<file path="config.mk">
export PLATFORM = asap7
export DESIGN_NAME = seg_scan_rx
export DESIGN_NICKNAME = d
export VERILOG_FILES = /design/src/rtl/seg_scan_rx.sv
export SDC_FILE = /design/constraint.sdc
export NUM_CORES = 1
export LEC_CHECK = 0
export BUFFER_PORTS_ARGS = -buffer_cell BUFx2_ASAP7_75t_R
export CAP_MARGIN = 25
export CORE_MARGIN = 1
export CORE_UTILIZATION = 35
export CORNER = TC
export CTS_CLUSTER_DIAMETER = 20
export DETAILED_ROUTE_END_ITERATION = 7
export PLACE_DENSITY_LB_ADDON = 0.08
export SYNTH_ARGS = -nofsm -noshare
export SYNTH_HDL_FRONTEND = slang
export SYNTH_SLANG_ARGS = --single-unit
</file>
<file path="constraint.sdc">
# times in ps, capacitances in fF
create_clock -name CLK -period 880 [get_ports CLK]
set_input_delay 44 -clock CLK [delete_from_list [all_inputs] [get_ports CLK]]
set_output_delay 44 -clock CLK [all_outputs]
set_load 1 [all_outputs]
</file>
<file path="src/rtl/seg_scan_rx.sv">
// rtl/seg_scan_rx.sv - decodes a low-active 7-segment scan stream back into a BCD time word
// Optional macro SEGRX_DP_EN: capture, compare and publish per-digit decimal points on DP.
module seg_scan_rx #(
  parameter int SETTLE       = 4,
  parameter int MATCH_FRAMES = 2,
  parameter int TO_W         = 20
) (
  input  logic        CLK,
  input  logic        RST,
  input  logic [7:0]  SEGN,
  input  logic [7:0]  AN,
  output logic [31:0] TIME,
  output logic        VALID,
  output logic        ERR,
  output logic [7:0]  DP
);

  localparam int SW = (SETTLE > 2) ? $clog2(SETTLE) : 1;
  localparam int MW = (MATCH_FRAMES > 2) ? $clog2(MATCH_FRAMES) : 1;

  typedef enum logic {SYNC, COLLECT} state_t;
  state_t state, state_next;

  logic [7:0]      seg, en, seg_prev, en_prev;
  logic [SW-1:0]   settle_cnt;
  logic [7:0]      mask, mask_new;
  logic [31:0]     shadow, frame, last_frame;
  logic            last_vld;
  logic [MW-1:0]   match, match_next;
  logic [TO_W-1:0] to_cnt;
  logic            publish;
  logic            stable, capture, dec_ok, good, bad, complete, timeout, same;
  logic [3:0]      dec_nib;
  logic [2:0]      idx;

  assign stable  = (seg == seg_prev) && (en == en_prev);
  assign capture = stable && (settle_cnt == SW'(SETTLE - 2));

  always_comb begin
    dec_ok  = 1'b1;
    dec_nib = 4'd0;
    case (seg[6:0])
      7'h3F: dec_nib = 4'd0;
      7'h06: dec_nib = 4'd1;
      7'h5B: dec_nib = 4'd2;
      7'h4F: dec_nib = 4'd3;
      7'h66: dec_nib = 4'd4;
      7'h6D: dec_nib = 4'd5;
      7'h7D: dec_nib = 4'd6;
      7'h07: dec_nib = 4'd7;
      7'h7F: dec_nib = 4'd8;
      7'h6F: dec_nib = 4'd9;
      default: dec_ok = 1'b0;
    endcase
  end

  always_comb begin
    idx = 3'd0;
    for (int i = 0; i < 8; i++)
      if (en[i]) idx = 3'(i);
  end

  always_comb begin
    frame = shadow;
    frame[{idx, 2'b00} +: 4] = dec_nib;
    mask_new = mask | (8'h01 << idx);
  end

  // A blank (no digit enabled) is a legal inter-digit gap and is ignored silently.
  assign good     = capture && $onehot(en) && dec_ok;
  assign bad      = capture && (en != 8'h00) && !($onehot(en) && dec_ok);
  assign complete = good && (mask_new == 8'hFF);
  assign timeout  = !complete && (&to_cnt);

  always_comb begin
    match_next = '0;
    if (same)
      match_next = (match == MW'(MATCH_FRAMES - 1)) ? match : match + 1'b1;
  end

`ifdef SEGRX_DP_EN
  logic [7:0] dp_shadow, dp_frame, last_dp;

  always_comb begin
    dp_frame      = dp_shadow;
    dp_frame[idx] = seg[7];
  end

  assign same = last_vld && (frame == last_frame) && (dp_frame == last_dp);

  always_ff @(posedge CLK) begin
    if (RST) begin
      dp_shadow <= 8'h00;
      last_dp   <= 8'h00;
      DP        <= 8'h00;
    end else begin
      if (good) dp_shadow <= dp_frame;
      if (complete) last_dp <= dp_frame;
      if (publish) DP <= last_dp;
    end
  end
`else
  assign same = last_vld && (frame == last_frame);
  assign DP   = 8'h00;
`endif

  always_ff @(posedge CLK) begin
    if (RST) state <= SYNC;
    else     state <= state_next;
  end

  always_comb begin
    state_next = state;
    case (state)
      SYNC:    if (good && !timeout) state_next = COLLECT;
      COLLECT: if (complete || bad || timeout) state_next = SYNC;
      default: state_next = SYNC;
    endcase
  end

  always_ff @(posedge CLK) begin
    if (RST) begin
      seg        <= 8'h00;
      en         <= 8'h00;
      seg_prev   <= 8'h00;
      en_prev    <= 8'h00;
      settle_cnt <= '0;
      mask       <= 8'h00;
      shadow     <= 32'h0;
      last_frame <= 32'h0;
      last_vld   <= 1'b0;
      match      <= '0;
      to_cnt     <= '0;
      publish    <= 1'b0;
      TIME       <= 32'h0;
      VALID      <= 1'b0;
      ERR        <= 1'b0;
    end else begin
      seg      <= ~SEGN;
      en       <= ~AN;
      seg_prev <= seg;
      en_prev  <= en;
      if (!stable)
        settle_cnt <= '0;
      else if (settle_cnt != SW'(SETTLE - 1))
        settle_cnt <= settle_cnt + 1'b1;

      to_cnt  <= complete ? '0 : to_cnt + 1'b1;
      publish <= complete && (match_next == MW'(MATCH_FRAMES - 1));
      if (publish) begin
        TIME  <= last_frame;
        VALID <= 1'b1;
      end

      if (bad) begin
        ERR   <= 1'b1;
        mask  <= 8'h00;
        match <= '0;
      end else if (good) begin
        shadow <= frame;
        if (complete) begin
          mask       <= 8'h00;
          last_frame <= frame;
          last_vld   <= 1'b1;
          match      <= match_next;
        end else begin
          mask <= mask_new;
        end
      end

      // Timeout wins over a concurrent partial capture so the next frame starts clean.
      if (timeout) begin
        VALID <= 1'b0;
        match <= '0;
        mask  <= 8'h00;
      end
    end
  end

endmodule
</file>
Word level (Yosys, flattened, before mapping)
Index checks and enable logic that the tools add are counted.
Operators by class
  add/subtract/negate cells: 11
  equal/unequal tests: 17
  shifts and indexed selects: 3
  muxes and demuxes: 13
  bitwise operators: 5
  reduce and logical (&&, ||, !) cells: 23
Operator list (number)
  $eq 7x7->1 const B: 7
  $pmux 4 s9: 1
  $bwmux 32: 1
  $eq 32x32->1: 1
  $shift 4x7->32 const A: 1
  $shiftx 4x7->32: 1
  $add 20x1->20 const B: 1
  $reduce_and 20->1: 1
  $mux 3: 6
  $eq 8x8->1: 2
  $not 8->8: 2
  $eq 7x3->1 const B: 2
  $logic_and 1x1->1: 11
  $reduce_or 10->1: 1
  $add 1x1->2: 4
  $eq 8x8->1 const B: 1
  $mux 8: 1
  $or 8x8->8: 1
  $reduce_bool 8->1: 1
  $shl 1x3->8 const A: 1
  $eq 7x6->1 const B: 1
  $neg 5->7: 1
  $add 2x2->3: 2
  $reduce_or 2->1: 3
  12 further kinds: 18
Word-level totals
  bits in registers: 163
  input port bits: 18
  output and inout bits: 42
  logic and storage cells: 87

Logic depth before layout (Yosys ltp)
Gate-level depths: netlist (run 1).
  word-level depth: 14
  depth in mapped cells: 11

Worst setup path before layout (run 1)
OpenSTA, ideal clock, no wires.
  path kind: register -> register
  start point: register en[3]
  end point: register last_frame[21]
  data arrival time: 373.8 ps
  required time: 859.9 ps
  slack: 486.1 ps
  stages on the path, launching flop included: 10
  path buffers: 2
  cell sequence: DFFHQNx1 -> BUFx6f -> XOR2x2 -> OR4x1 -> OR5x1 -> OR3x1 -> OR4x2 -> INVx2 -> BUFx2 -> OA211x2
On the way
  word-level cells in the longest chain between the ends: 10
  elaborated cells between the ends (all ways): 29
  those cells by class: 4 x add/sub; 3 x eq/ne; 3 x shift; 6 x mux; 2 x bitwise; 11 x reduce/logical
RTL lines
  from (decl): RTL line 24  | logic [7:0] seg, en, seg_prev, en_prev;
  from (signal assigned): RTL line 140  | en <= ~AN;
  parallel branches: the longest is 10 deep, another holds $neg 5->7
  to (signal assigned): RTL line 163  | last_frame <= frame;
  to (decl): RTL line 27  | logic [31:0] shadow, frame, last_frame;
Parallel ways; which one is timed is not known.
A chain may end at the register's enable or synchronous reset.

Worst setup path after layout (run 1)
  start point: register en[7]
  end point: register mask[7]
On the way
  word-level cells in the longest chain between the ends: 10
  elaborated cells between the ends (all ways): 23
  those cells by class: 3 x add/sub; 3 x eq/ne; 1 x shift; 2 x mux; 1 x bitwise; 13 x reduce/logical
RTL lines
  $add 1x1->2 (implied by the code): RTL line 70, 71
  $add 2x2->3 (implied by the code): RTL line 70, 71
  $add 3x3->4 (implied by the code): RTL line 70, 71
  $eq 4x1->1: RTL line 70, 71
  $logic_and 1x1->1 (2 in series): RTL line 70  | assign good = capture && $onehot(en) && dec_ok;
  $logic_and 1x1->1: RTL line 72  | assign complete = good && (mask_new == 8'hFF);
  $logic_not 1->1: RTL line 73  | assign timeout = !complete && (&to_cnt);
  $logic_and 1x1->1: RTL line 73
  $reduce_or 3->1 (no line)
  to (signal assigned): RTL line 167  | mask <= mask_new;
  to (decl): RTL line 26  | logic [7:0] mask, mask_new;
Several ways; a longest one is shown, not always the timed one.

==> summary.txt, run 1 <==
Yosys top cell by area - DFFHQNx1
RR Endpoint - mask[7]
CP endpoint kind - flip-flop
HP Class - primary input to flip-flop
Total routed wirelength - 2437 um
Setup ws final - 192.3 ps
Area of the die - 408.0 sq um
RSZ-0062 raised after global routing - no
FF-to-FF Start - en[7]
WL M4 - 118 um
Outcome - finished clean
M3 wire len - 1162 um
Hold Fails Final Rpt - 0
Synth async-reset ratio - 0%
Cell variety after synth - 41
Critical path, cell by cell - AND4x2 -> NAND2x1 -> AO22x1 -> AO211x2 -> OR4x2 -> INVx2 -> OR4x1 -> NOR2x2
Overflow after GRT - 0
P_leak - 122.6 nW
Io pins - 60
Crit-path max cell delay - 131 ps
CP top delay family - simple AND/OR/NAND/NOR gates
Slowest-stage cell, CP - DFFHQNx1
PD cells - 3718 nW/um^2
R2R Setup Slk - 192 ps
Hold Path End - en[4]
DR iter-0 viols - 159
Final Max Tran Viols - 0
Startpoint Class - flip-flop
Register clock-pin slew on the reported worst setup and hold paths - 16 ps
Fraction of layout instances using a drive strength above 1 - 39.32%
Total number of yosys warnings - 1
Largest net degree at the start of global routing - 98
Synth area leaders - DFFHQNx1 41%, OA211x2 9.4%, NAND2x1 8.8%
Worst slack at placement - 220.8 ps
Fin crit share - 78.15%
Part of the Yosys area used for sequential elements - 40.75%
Buffers & Inverters on Critical Path - 1
Syn Inst Count - 867
Gpl congestion - 0.5796
Clk Latency, worst-skew pair - 86 ps
CTS tree - built
Num CTS Buffers - 17
Drt drc - 0
Nets@finish - 951
Kind of critical path - flip-flop to flip-flop
IO buf count - 51
Placed cell count - 1000
Sink Count - 162
TritonRoute pass-1 iters - 4
Routed vias/inst - 7.066
Worst-Margin Slew - 212.6 ps
F_max - 1454 MHz
VDD IR-drop max - 1.490 mV
Util after Layout - 39.21%
WP data required - 956 ps
DRT antenna net count - 0
CP arrival - 763 ps
Fin Setup TNS - 0 ps
Clock buffer depth - 2
Synthesis-to-finish area growth - 11.02%
Mapped cell area - 115.9 sq um
Rel. slew slack - 33.56%
Worst-path fanout max - 41
Via total after detailed routing - 7631
Chip width - 20.20 um
First-pass GRT wire length - 3754 um
Finish-stage setup viols - 0
H-tree depth - 4
Hold_sp - AN[4]
Post-Route Skew - 6.525 ps
Initial Util - 35.32%
Hold depth - 5
Die Y - 20.20 um
Diode count - 0
Tmin final - 687.7 ps
M2 WL - 1104 um
Clock Root Buffer - BUFx4
Max-Cap Viols - 0
Top_reg_cell synth - DFFHQNx1
Synthesized flop and latch total - 162
# rows - 67
Overall Global Routing Usage - 7.389%
Core Area - 328.2 sq um
Share of the synthesized area in the top cell type - 40.75%
Hpwl dp - 1752 um
Number of global-route vias before repair - 7007
Syn_area_per_cell - 0.1337 sq um
Post-DR wirelength/cell - 2.256 um
Final std cells w/o fill - 1080
Worst reg-to-reg path cell count - 8
==> worst max-delay path by stage <==
stage          start              to  cells past startpoint
6_report       en[7]         mask[7]                      8
5_1_grt        en[7]         mask[0]                      8
4_1_cts        en[7]         mask[7]                      8
3_5_place_dp   en[7]         mask[7]                      8
3_3_place_gp   en[7]         mask[7]                      8
2_1_floorplan  en[3]  last_frame[21]                      9
==> layout by cell type (no fill, tap or decap), types with 9 or more instances in the layout <==
| cell type | netlist | final |
|---|---|---|
| AOI21x1 | 9 | 9 |
| BUFx2 | 47 | 100 |
| INVx1 | 93 | 92 |
| OR3x1 | 23 | 23 |
| OA211x2 | 93 | 93 |
| XNOR2x2 | 25 | 25 |
| XOR2x2 | 21 | 21 |
| AND3x1 | 34 | 34 |
| OA21x2 | 23 | 23 |
| DFFHQNx1 | 162 | 161 |
| OR2x2 | 28 | 28 |
| OAI21x1 | 10 | 10 |
| BUFx10 | 0 | 21 |
| AO21x1 | 17 | 17 |
| AND4x1 | 15 | 15 |
| NOR2x1 | 42 | 42 |
| AND2x2 | 20 | 20 |
| OR4x1 | 10 | 10 |
| NAND2x1 | 116 | 116 |
==> stage by stage <==
stage                     instance area, sq um  power, mW  hold WS [ps]
final                                    128.7     0.4786         12.82
after global routing                     128.7     0.4891         7.966
after CTS                                128.7     0.4816         8.677
after detailed placement                 119.2     0.2627         53.34
after global placement                   119.2     0.2623         52.47
after floorplan                          116.2     0.2596         39.50
==> what timing repair did <==
action,4_1_cts,5_1_grt
resized for setup,0,0
setup buffers,0,0
hold buffers,48,0
endpoints found under the setup margin,0,0
hold endpoints to repair,16,0
==> registers in the layout, indices dropped and copies added (netlist names) <==
name,flops
en_prev,8
seg_prev,8
mask,8
publish,1
to_cnt,20
VALID,1
en,8
shadow,32
ERR,1
settle_cnt,2
seg,8
last_vld,1
last_frame,32
TIME,32
==> worst register-to-register path, stage by stage, from the launching register on <==
cell      delay (ps)
DFFHQNx1         131
AND4x2            85
NAND2x1           39
AO22x1            43
AO211x2           26
OR4x2             95
INVx2            140
OR4x1             90
NOR2x2            29
==> power breakdown <==
group	switching [mW]	internal, mW
clock	0.0833	0.136
sequential	0.00513	0.220
combinational	0.0169	0.0165
total	0.105	0.373
==> logic make-up (layout without fill, tap and decap cells) <==
kind of cell,Yosys count,in the layout,synth area share [%]
buffers and inverters,157,229,7.924
AOI/OAI and AO/OA,186,186,19.76
xor gates and xnor gates,47,47,6.515
adders and majority gates,1,1,0.1132
DFF,162,162,40.75
other,1,8,0.03773
and+or+nand+nor,313,313,24.90
==> layer usage <==
metal | part of all wire (%) | global-route usage (%) | up-vias
M2 | 45 | 18.06 | 4236
M5 | 2.1 | 1.925 | 0
M4 | 4.8 | 1.816 | 50
M1 | - | - | 3055
M3 | 48 | 14.24 | 290
M6 | 0 | 0 | 0
M7 | 0 | 0 | -
==> Yosys cell counts (17+ instances only) <==
cell	instances
XNOR2x2	25
OR2x2	28
BUFx2	47
DFFHQNx1	162
NOR2x1	42
AO21x1	17
OA21x2	23
OA211x2	93
OR3x1	23
INVx1	93
AND2x2	20
AND3x1	34
XOR2x2	21
NAND2x1	116
==> area by class of cell <==
class | instances | area [sq um]
fillers | 1608 | 199.5
multi-input cells | 547 | 59.46
flip-flops and latches | 162 | 47.25
repair buffers | 103 | 7.567
clock buffers | 29 | 5.803
inverters | 94 | 4.141
well taps | 134 | 3.907
tie cells | 8 | 0.3499
clock inverters | 3 | 0.2187
(Power assumes the default switching activity.)
==> run 2, diff against run 1 <==
clock period = 720 ps   (was 880 ps; I/O delays follow)
==> run 2 against run 1 <==
Against the previous run:
- utilization increased by 0.12 points
- final area grew 0.31%
- count of clock-buffer cells in the layout unchanged
- register-to-register slack worse by 16 ps
- highest routed layer unchanged
==> summary.txt, run 2 (synthesized netlist as in run 1, its figures left out) <==
Outcome - finished clean
Post-Route Skew - 6.671 ps (+0.1460 ps)
VDD IR-drop max - 1.984 mV (+33%)
HP Class - primary input to flip-flop
Finish-stage setup viols - 0 (unchanged)
Worst slack at placement - 180.0 ps (-40.79 ps)
Core Area - 328.2 sq um (unchanged)
Startpoint Class - flip-flop
CP arrival - 620 ps (-144 ps)
Diode count - 0 (unchanged)
Gpl congestion - 0.5746 (-0.86%)
F_max - 1839 MHz (+26%)
Io pins - 60 (unchanged)
Hpwl dp - 1783 um (+1.8%)
CTS tree - built
Tmin final - 543.9 ps (-143.8 ps)
M2 WL - 1113 um (+0.82%)
First-pass GRT wire length - 3760 um (+0.16%)
Overflow after GRT - 0 (unchanged)
WP data required - 796 ps (-160 ps)
Sink Count - 162 (unchanged)
DRT antenna net count - 0 (unchanged)
Initial Util - 35.32% (unchanged)
Top Registers - TIME: 32 flops, last_frame: 32 flops, shadow: 32 flops
Placed cell count - 1001 (+0.10%)
Fin Setup TNS - 0 ps (unchanged)
Most frequent cells in the layout - 161 x DFFHQNx1, 116 x NAND2x1, 102 x BUFx2
WL M4 - 139 um (+18%)
Power Total - 0.5904 mW (+23%)
Kind of critical path - flip-flop to flip-flop
Register clock-pin slew on the reported worst setup and hold paths - 18 ps (about the same)
CP endpoint kind - flip-flop
Post-DR wirelength/cell - 2.263 um (+0.30%)
Max-Cap Viols - 0 (unchanged)
Drt drc - 0 (unchanged)
Synthesis-to-finish area growth - 11.36%
# rows - 67 (unchanged)
Clock Root Buffer - BUFx4
Commonest non-fill, non-tap cell in the layout - DFFHQNx1
Busiest layer in global routing - M2
M3 Track Usage GR - 14.34% (+0.10 points)
Clk Latency, worst-skew pair - 88 ps (+2 ps)
Hold Fails Final Rpt - 0 (unchanged)
DR iter-0 viols - 206 (+30%)
H-tree depth - 4 (unchanged)
TritonRoute pass-1 iters - 3 (-1)
Util after Layout - 39.33% (+0.12 points)
Rel. slew slack - 20.66% (-13 points)
Fraction of layout instances using a drive strength above 1 - 39.52% (+0.19 points)
Chip width - 20.20 um (unchanged)
Via total after detailed routing - 7607 (-0.31%)
PD cells - 4573 nW/um^2 (+23%)
Post-cts sizing count - 0 (unchanged)
Worst hold slack - 5.736 ps (-7.087 ps)
Die Y - 20.20 um (unchanged)
M3 wire len - 1148 um (-1.2%)
Nets@finish - 955 (+0.42%)
GR Util M4 - 2.294% (+0.48 points)
Num CTS Buffers - 17 (unchanged)
Clock buffer depth - 2 (unchanged)
Routed vias/inst - 7.024 (-0.59%)
Fin crit share - 75.54% (-2.6 points)
Worst-Margin Slew - 253.9 ps (+41.29 ps)
Overall Global Routing Usage - 7.424% (+0.035 points)
Final std cells w/o fill - 1083 (+0.28%)
Total routed wirelength - 2451 um (+0.57%)
Setup ws final - 176.1 ps (-16.21 ps)
RSZ-0062 raised after global routing - no
Area of the die - 408.0 sq um (unchanged)
P_leak - 123.2 nW (+0.51%)
Final Max Tran Viols - 0 (unchanged)
DP Area - 119.3 sq um (about the same)
Number of global-route vias before repair - 7051 (+0.63%)
Largest net degree at the start of global routing - 99 (+1.0%)
IO buf count - 51 (unchanged)
Worst-path fanout max - 32 (-22%)
M2 usage - 17.80% (-0.26 points)
Final design area excluding fillers - 129.1 sq um (+0.31%)
## run 2: changes by cell type in the layout (fill, tap and decap cells not counted), sizes merged
cell / change
INV: -1
BUF: +4
## run 2: what timing repair did
item / 4_1_cts / 5_1_grt
hold buffers: 50 / 1
hold endpoints to repair: 16 / 1
setup buffers: 0 / 0
## run 2: per-layer routing
layer / vias up / share of wire (%)
M2: 4220 / 45
M3: 273 / 47
M7: - / 0
M5: 0 / 2.0
M4: 52 / 5.7
M6: 0 / 0
M1: 3062 / -
## run 2: worst max-delay path: stages (launching register included)
cell and delay (ps):
DFFHQNx1 129, AND4x2 80, NAND2x1 38, AO22x1 41, AO211x2 25, OR4x2 49
INVx2 55, OR4x1 80, NOR2x2 26
## run 2: layout make-up
cell class | count | area (sq um)
well taps | 134 | 3.907
flip-flops and latches | 162 | 47.25
fillers | 1609 | 199.1
tie cells | 8 | 0.3499
clock buffers | 29 | 5.934
clock inverters | 2 | 0.1750
repair buffers | 107 | 7.873
multi-input cells | 547 | 59.46
inverters | 94 | 4.141
## run 2: worst paths after layout
path | endpoint | depth (start not counted) | slack, ps | start
setup / recovery | mask[0] | 8 | 176 | en[7]
setup reg to reg | mask[0] | 8 | 176 | en[7]
hold reg to reg | mask[3] | 1 | 53 | mask[3]
hold / removal | en[0] | 5 | 6 | AN[0]
## run 2: power by group
part | leakage, nW | switching [mW] | internal (mW) | total [mW]
combinational | 78.5 | 0.0207 | 0.0204 | 0.0412
sequential | 35.7 | 0.00617 | 0.269 | 0.276
clock | 9.06 | 0.103 | 0.171 | 0.274
total | 123 | 0.130 | 0.460 | 0.590
==> run 3, diff against run 2 <==
clock period = 510 ps   (was 720 ps; I/O delays follow)
==> run 3 against run 2 <==
Against the previous run:
- sequential share of layout area is 0.34 points lower
- final area is 0.95% higher
- non-clock buffer count is 25 higher
- worst setup slack worse by 140 ps
- combinational power is 52% higher
- critical path depth stayed put
- global-route usage is 0.12 points higher
- clock skew is 0.40 ps lower
- worst hold slack better by 1.8 ps
- first-iteration DRC count is 31% lower
- critical path type unchanged
- critical endpoint is now to_cnt[19]
- largest cell class unchanged
- highest routed layer unchanged
==> summary.txt, run 3 (synthesized netlist as in run 1, its figures left out) <==
RSZ-0062 raised after global routing - no
WP data required - 591 ps (-205 ps)
Register area - 47.25 sq um (unchanged)
Combinational fraction of design power - 8.0% (+1.0 points)
Register clock-pin slew on the reported worst setup and hold paths - 17 ps (about the same)
Max-Cap Viols - 0 (unchanged)
Area of the die - 408.0 sq um (unchanged)
Number of global-route vias before repair - 7239 (+2.7%)
M2 WL - 1136 um (+2.1%)
R2R Setup Slk - 32 ps (-144 ps)
Clk Latency, worst-skew pair - 87 ps (about the same)
TritonRoute pass-1 iters - 4 (+1)
Hold Fails Final Rpt - 0 (unchanged)
Worst-path fanout max - 40 (+25%)
Most frequent cells in the layout - 161 x DFFHQNx1, 125 x BUFx2, 116 x NAND2x1
Startpoint Class - flip-flop
Top Registers - TIME: 32 flops, last_frame: 32 flops, shadow: 32 flops
Worst-Margin Slew - 181.2 ps (-72.73 ps)
Nets@finish - 980 (+2.6%)
Die Y - 20.20 um (unchanged)
Diode count - 0 (unchanged)
First-pass GRT wire length - 3841 um (+2.2%)
HP Class - primary input to flip-flop
Tmin final - 478.1 ps (-65.79 ps)
Fill cell count - 1624 (+0.93%)
H-tree depth - 4 (unchanged)
Largest net degree at the start of global routing - 71 (-28%)
Synthesis-to-finish area growth - 12.41%
Initial Util - 35.32% (unchanged)
Post-CTS Setup Repair Bufs - 0 (unchanged)
Finish-stage setup viols - 0 (unchanged)
Via total after detailed routing - 7770 (+2.1%)
Multi-input gate area - 59.46 sq um (unchanged)
Num CTS Buffers - 17 (unchanged)
Core Area - 328.2 sq um (unchanged)
F_max - 2092 MHz (+14%)
Chip width - 20.20 um (unchanged)
Gpl congestion - 0.5706 (-0.70%)
WL M4 - 114 um (-18%)
Crit. Startpoint - en[3]
# rows - 67 (unchanged)
Sink Count - 162 (unchanged)
Io pins - 60 (unchanged)
VDD IR-drop max - 1.906 mV (-4.0%)
Drt drc - 0 (unchanged)
Sequential share of power - 49.6% (+2.9 points)
Post-DR wirelength/cell - 2.250 um (-0.59%)
Sw Pwr - 0.1783 mW (+37%)
Clock Power Share - 42.4% (-4.0 points)
Clock Root Buffer - BUFx4
Routed vias/inst - 7.006 (-0.25%)
CP arrival - 559 ps (-60 ps)
Fin crit share - 93.75% (+18 points)
Total routed wirelength - 2495 um (+1.8%)
DRT antenna net count - 0 (unchanged)
Int Power - 0.6041 mW (+31%)
Final Max Tran Viols - 0 (unchanged)
DR iter-0 viols - 142 (-31%)
Hpwl dp - 1822 um (+2.2%)
Fin Setup TNS - 0 ps (unchanged)
Post-Route Skew - 6.267 ps (-0.4033 ps)
CTS tree - built
IO buf count - 51 (unchanged)
Switch share - 22.79% (+0.81 points)
PD cells - 6005 nW/um^2 (+31%)
Overflow after GRT - 0 (unchanged)
Power Total - 0.7825 mW (+33%)
Overall Global Routing Usage - 7.549% (+0.12 points)
Outcome - finished clean
Hold_sp - RST
CP endpoint kind - flip-flop
FF-to-FF Start - en[3]
Clock buffer depth - 2 (unchanged)
M3 wire len - 1185 um (+3.2%)
Rel. slew slack - 43.39% (+23 points)
Kind of critical path - flip-flop to flip-flop
Fraction of layout instances using a drive strength above 1 - 41.13% (+1.6 points)
P_leak - 125.0 nW (+1.4%)
Commonest non-fill, non-tap cell in the layout - DFFHQNx1
-- run 3: changes by cell type in the layout (fill, tap and decap cells not counted) --
cell / previous run / this run
BUFx24: 2 / 1
BUFx6f: 0 / 4
BUFx10: 22 / 18
INVx3: 1 / 2
BUFx2: 102 / 125
BUFx3: 5 / 12
BUFx4f: 4 / 0
-- run 3: per-stage QoR --
step | cells | hold slack, ps | utilization [%] | instance area [sq um] | worst slack, ps
after floorplan | 874 | 21.00 | - | 116.2 | 116.1
after global placement | 1012 | 38.19 | 36.70 | 120.5 | 49.57
after detailed placement | 1012 | 38.37 | 36.70 | 120.5 | 47.20
after CTS | 1109 | 5.955 | 39.70 | 130.3 | 39.33
after global routing | 1109 | 4.261 | 39.70 | 130.3 | 22.91
final | 1109 | 7.581 | 39.70 | 130.3 | 31.88
-- run 3: repair_timing --
item / in CTS / in global routing
hold buffers: 65 / 0
gates resized for setup: 0 / 0
hold endpoints to repair: 21 / 0
-- run 3: metal layers --
metal  global-route usage [%]  share of wire (%)
M7                          0                  0
M2                      18.22                 46
M3                      14.71                 47
M6                          0                  0
M4                      1.778                4.6
M5                      2.065                2.3
-- run 3: area by class of cell --
cell class	count	share of cell area, %
timing repair buffer	132	7.742
sequential	162	36.26
clock buffer	29	3.737
clock inverter	3	0.1902
tap	134	2.998
inverter	94	3.177
tie	8	0.2685
multi-input combinational	547	45.63
-- run 3: power groups by stage --
stage / Combinational, mW / Sequential [mW] / Clock [mW]
after floorplan: 0.0528 / 0.395 / 0
after global routing: 0.0657 / 0.387 / 0.350
after detailed placement: 0.0546 / 0.400 / 0
after global placement: 0.0545 / 0.400 / 0
after CTS: 0.0628 / 0.388 / 0.338
final: 0.0627 / 0.388 / 0.332
-- run 3: critical path, stage by stage (launching register included) --
cell and delay [ps]:
DFFHQNx1 96, XOR2x2 39, OR4x1 35, OR5x1 49
OR3x1 46, OR4x2 54, BUFx6f 28, AND2x2 61
AND2x2 33
-- run 3: final timing paths --
kind | end | cells past startpoint
setup / recovery | to_cnt[19] | 8
hold / removal | to_cnt[16] | 4
setup reg to reg | to_cnt[19] | 8
hold reg to reg | mask[3] | 1
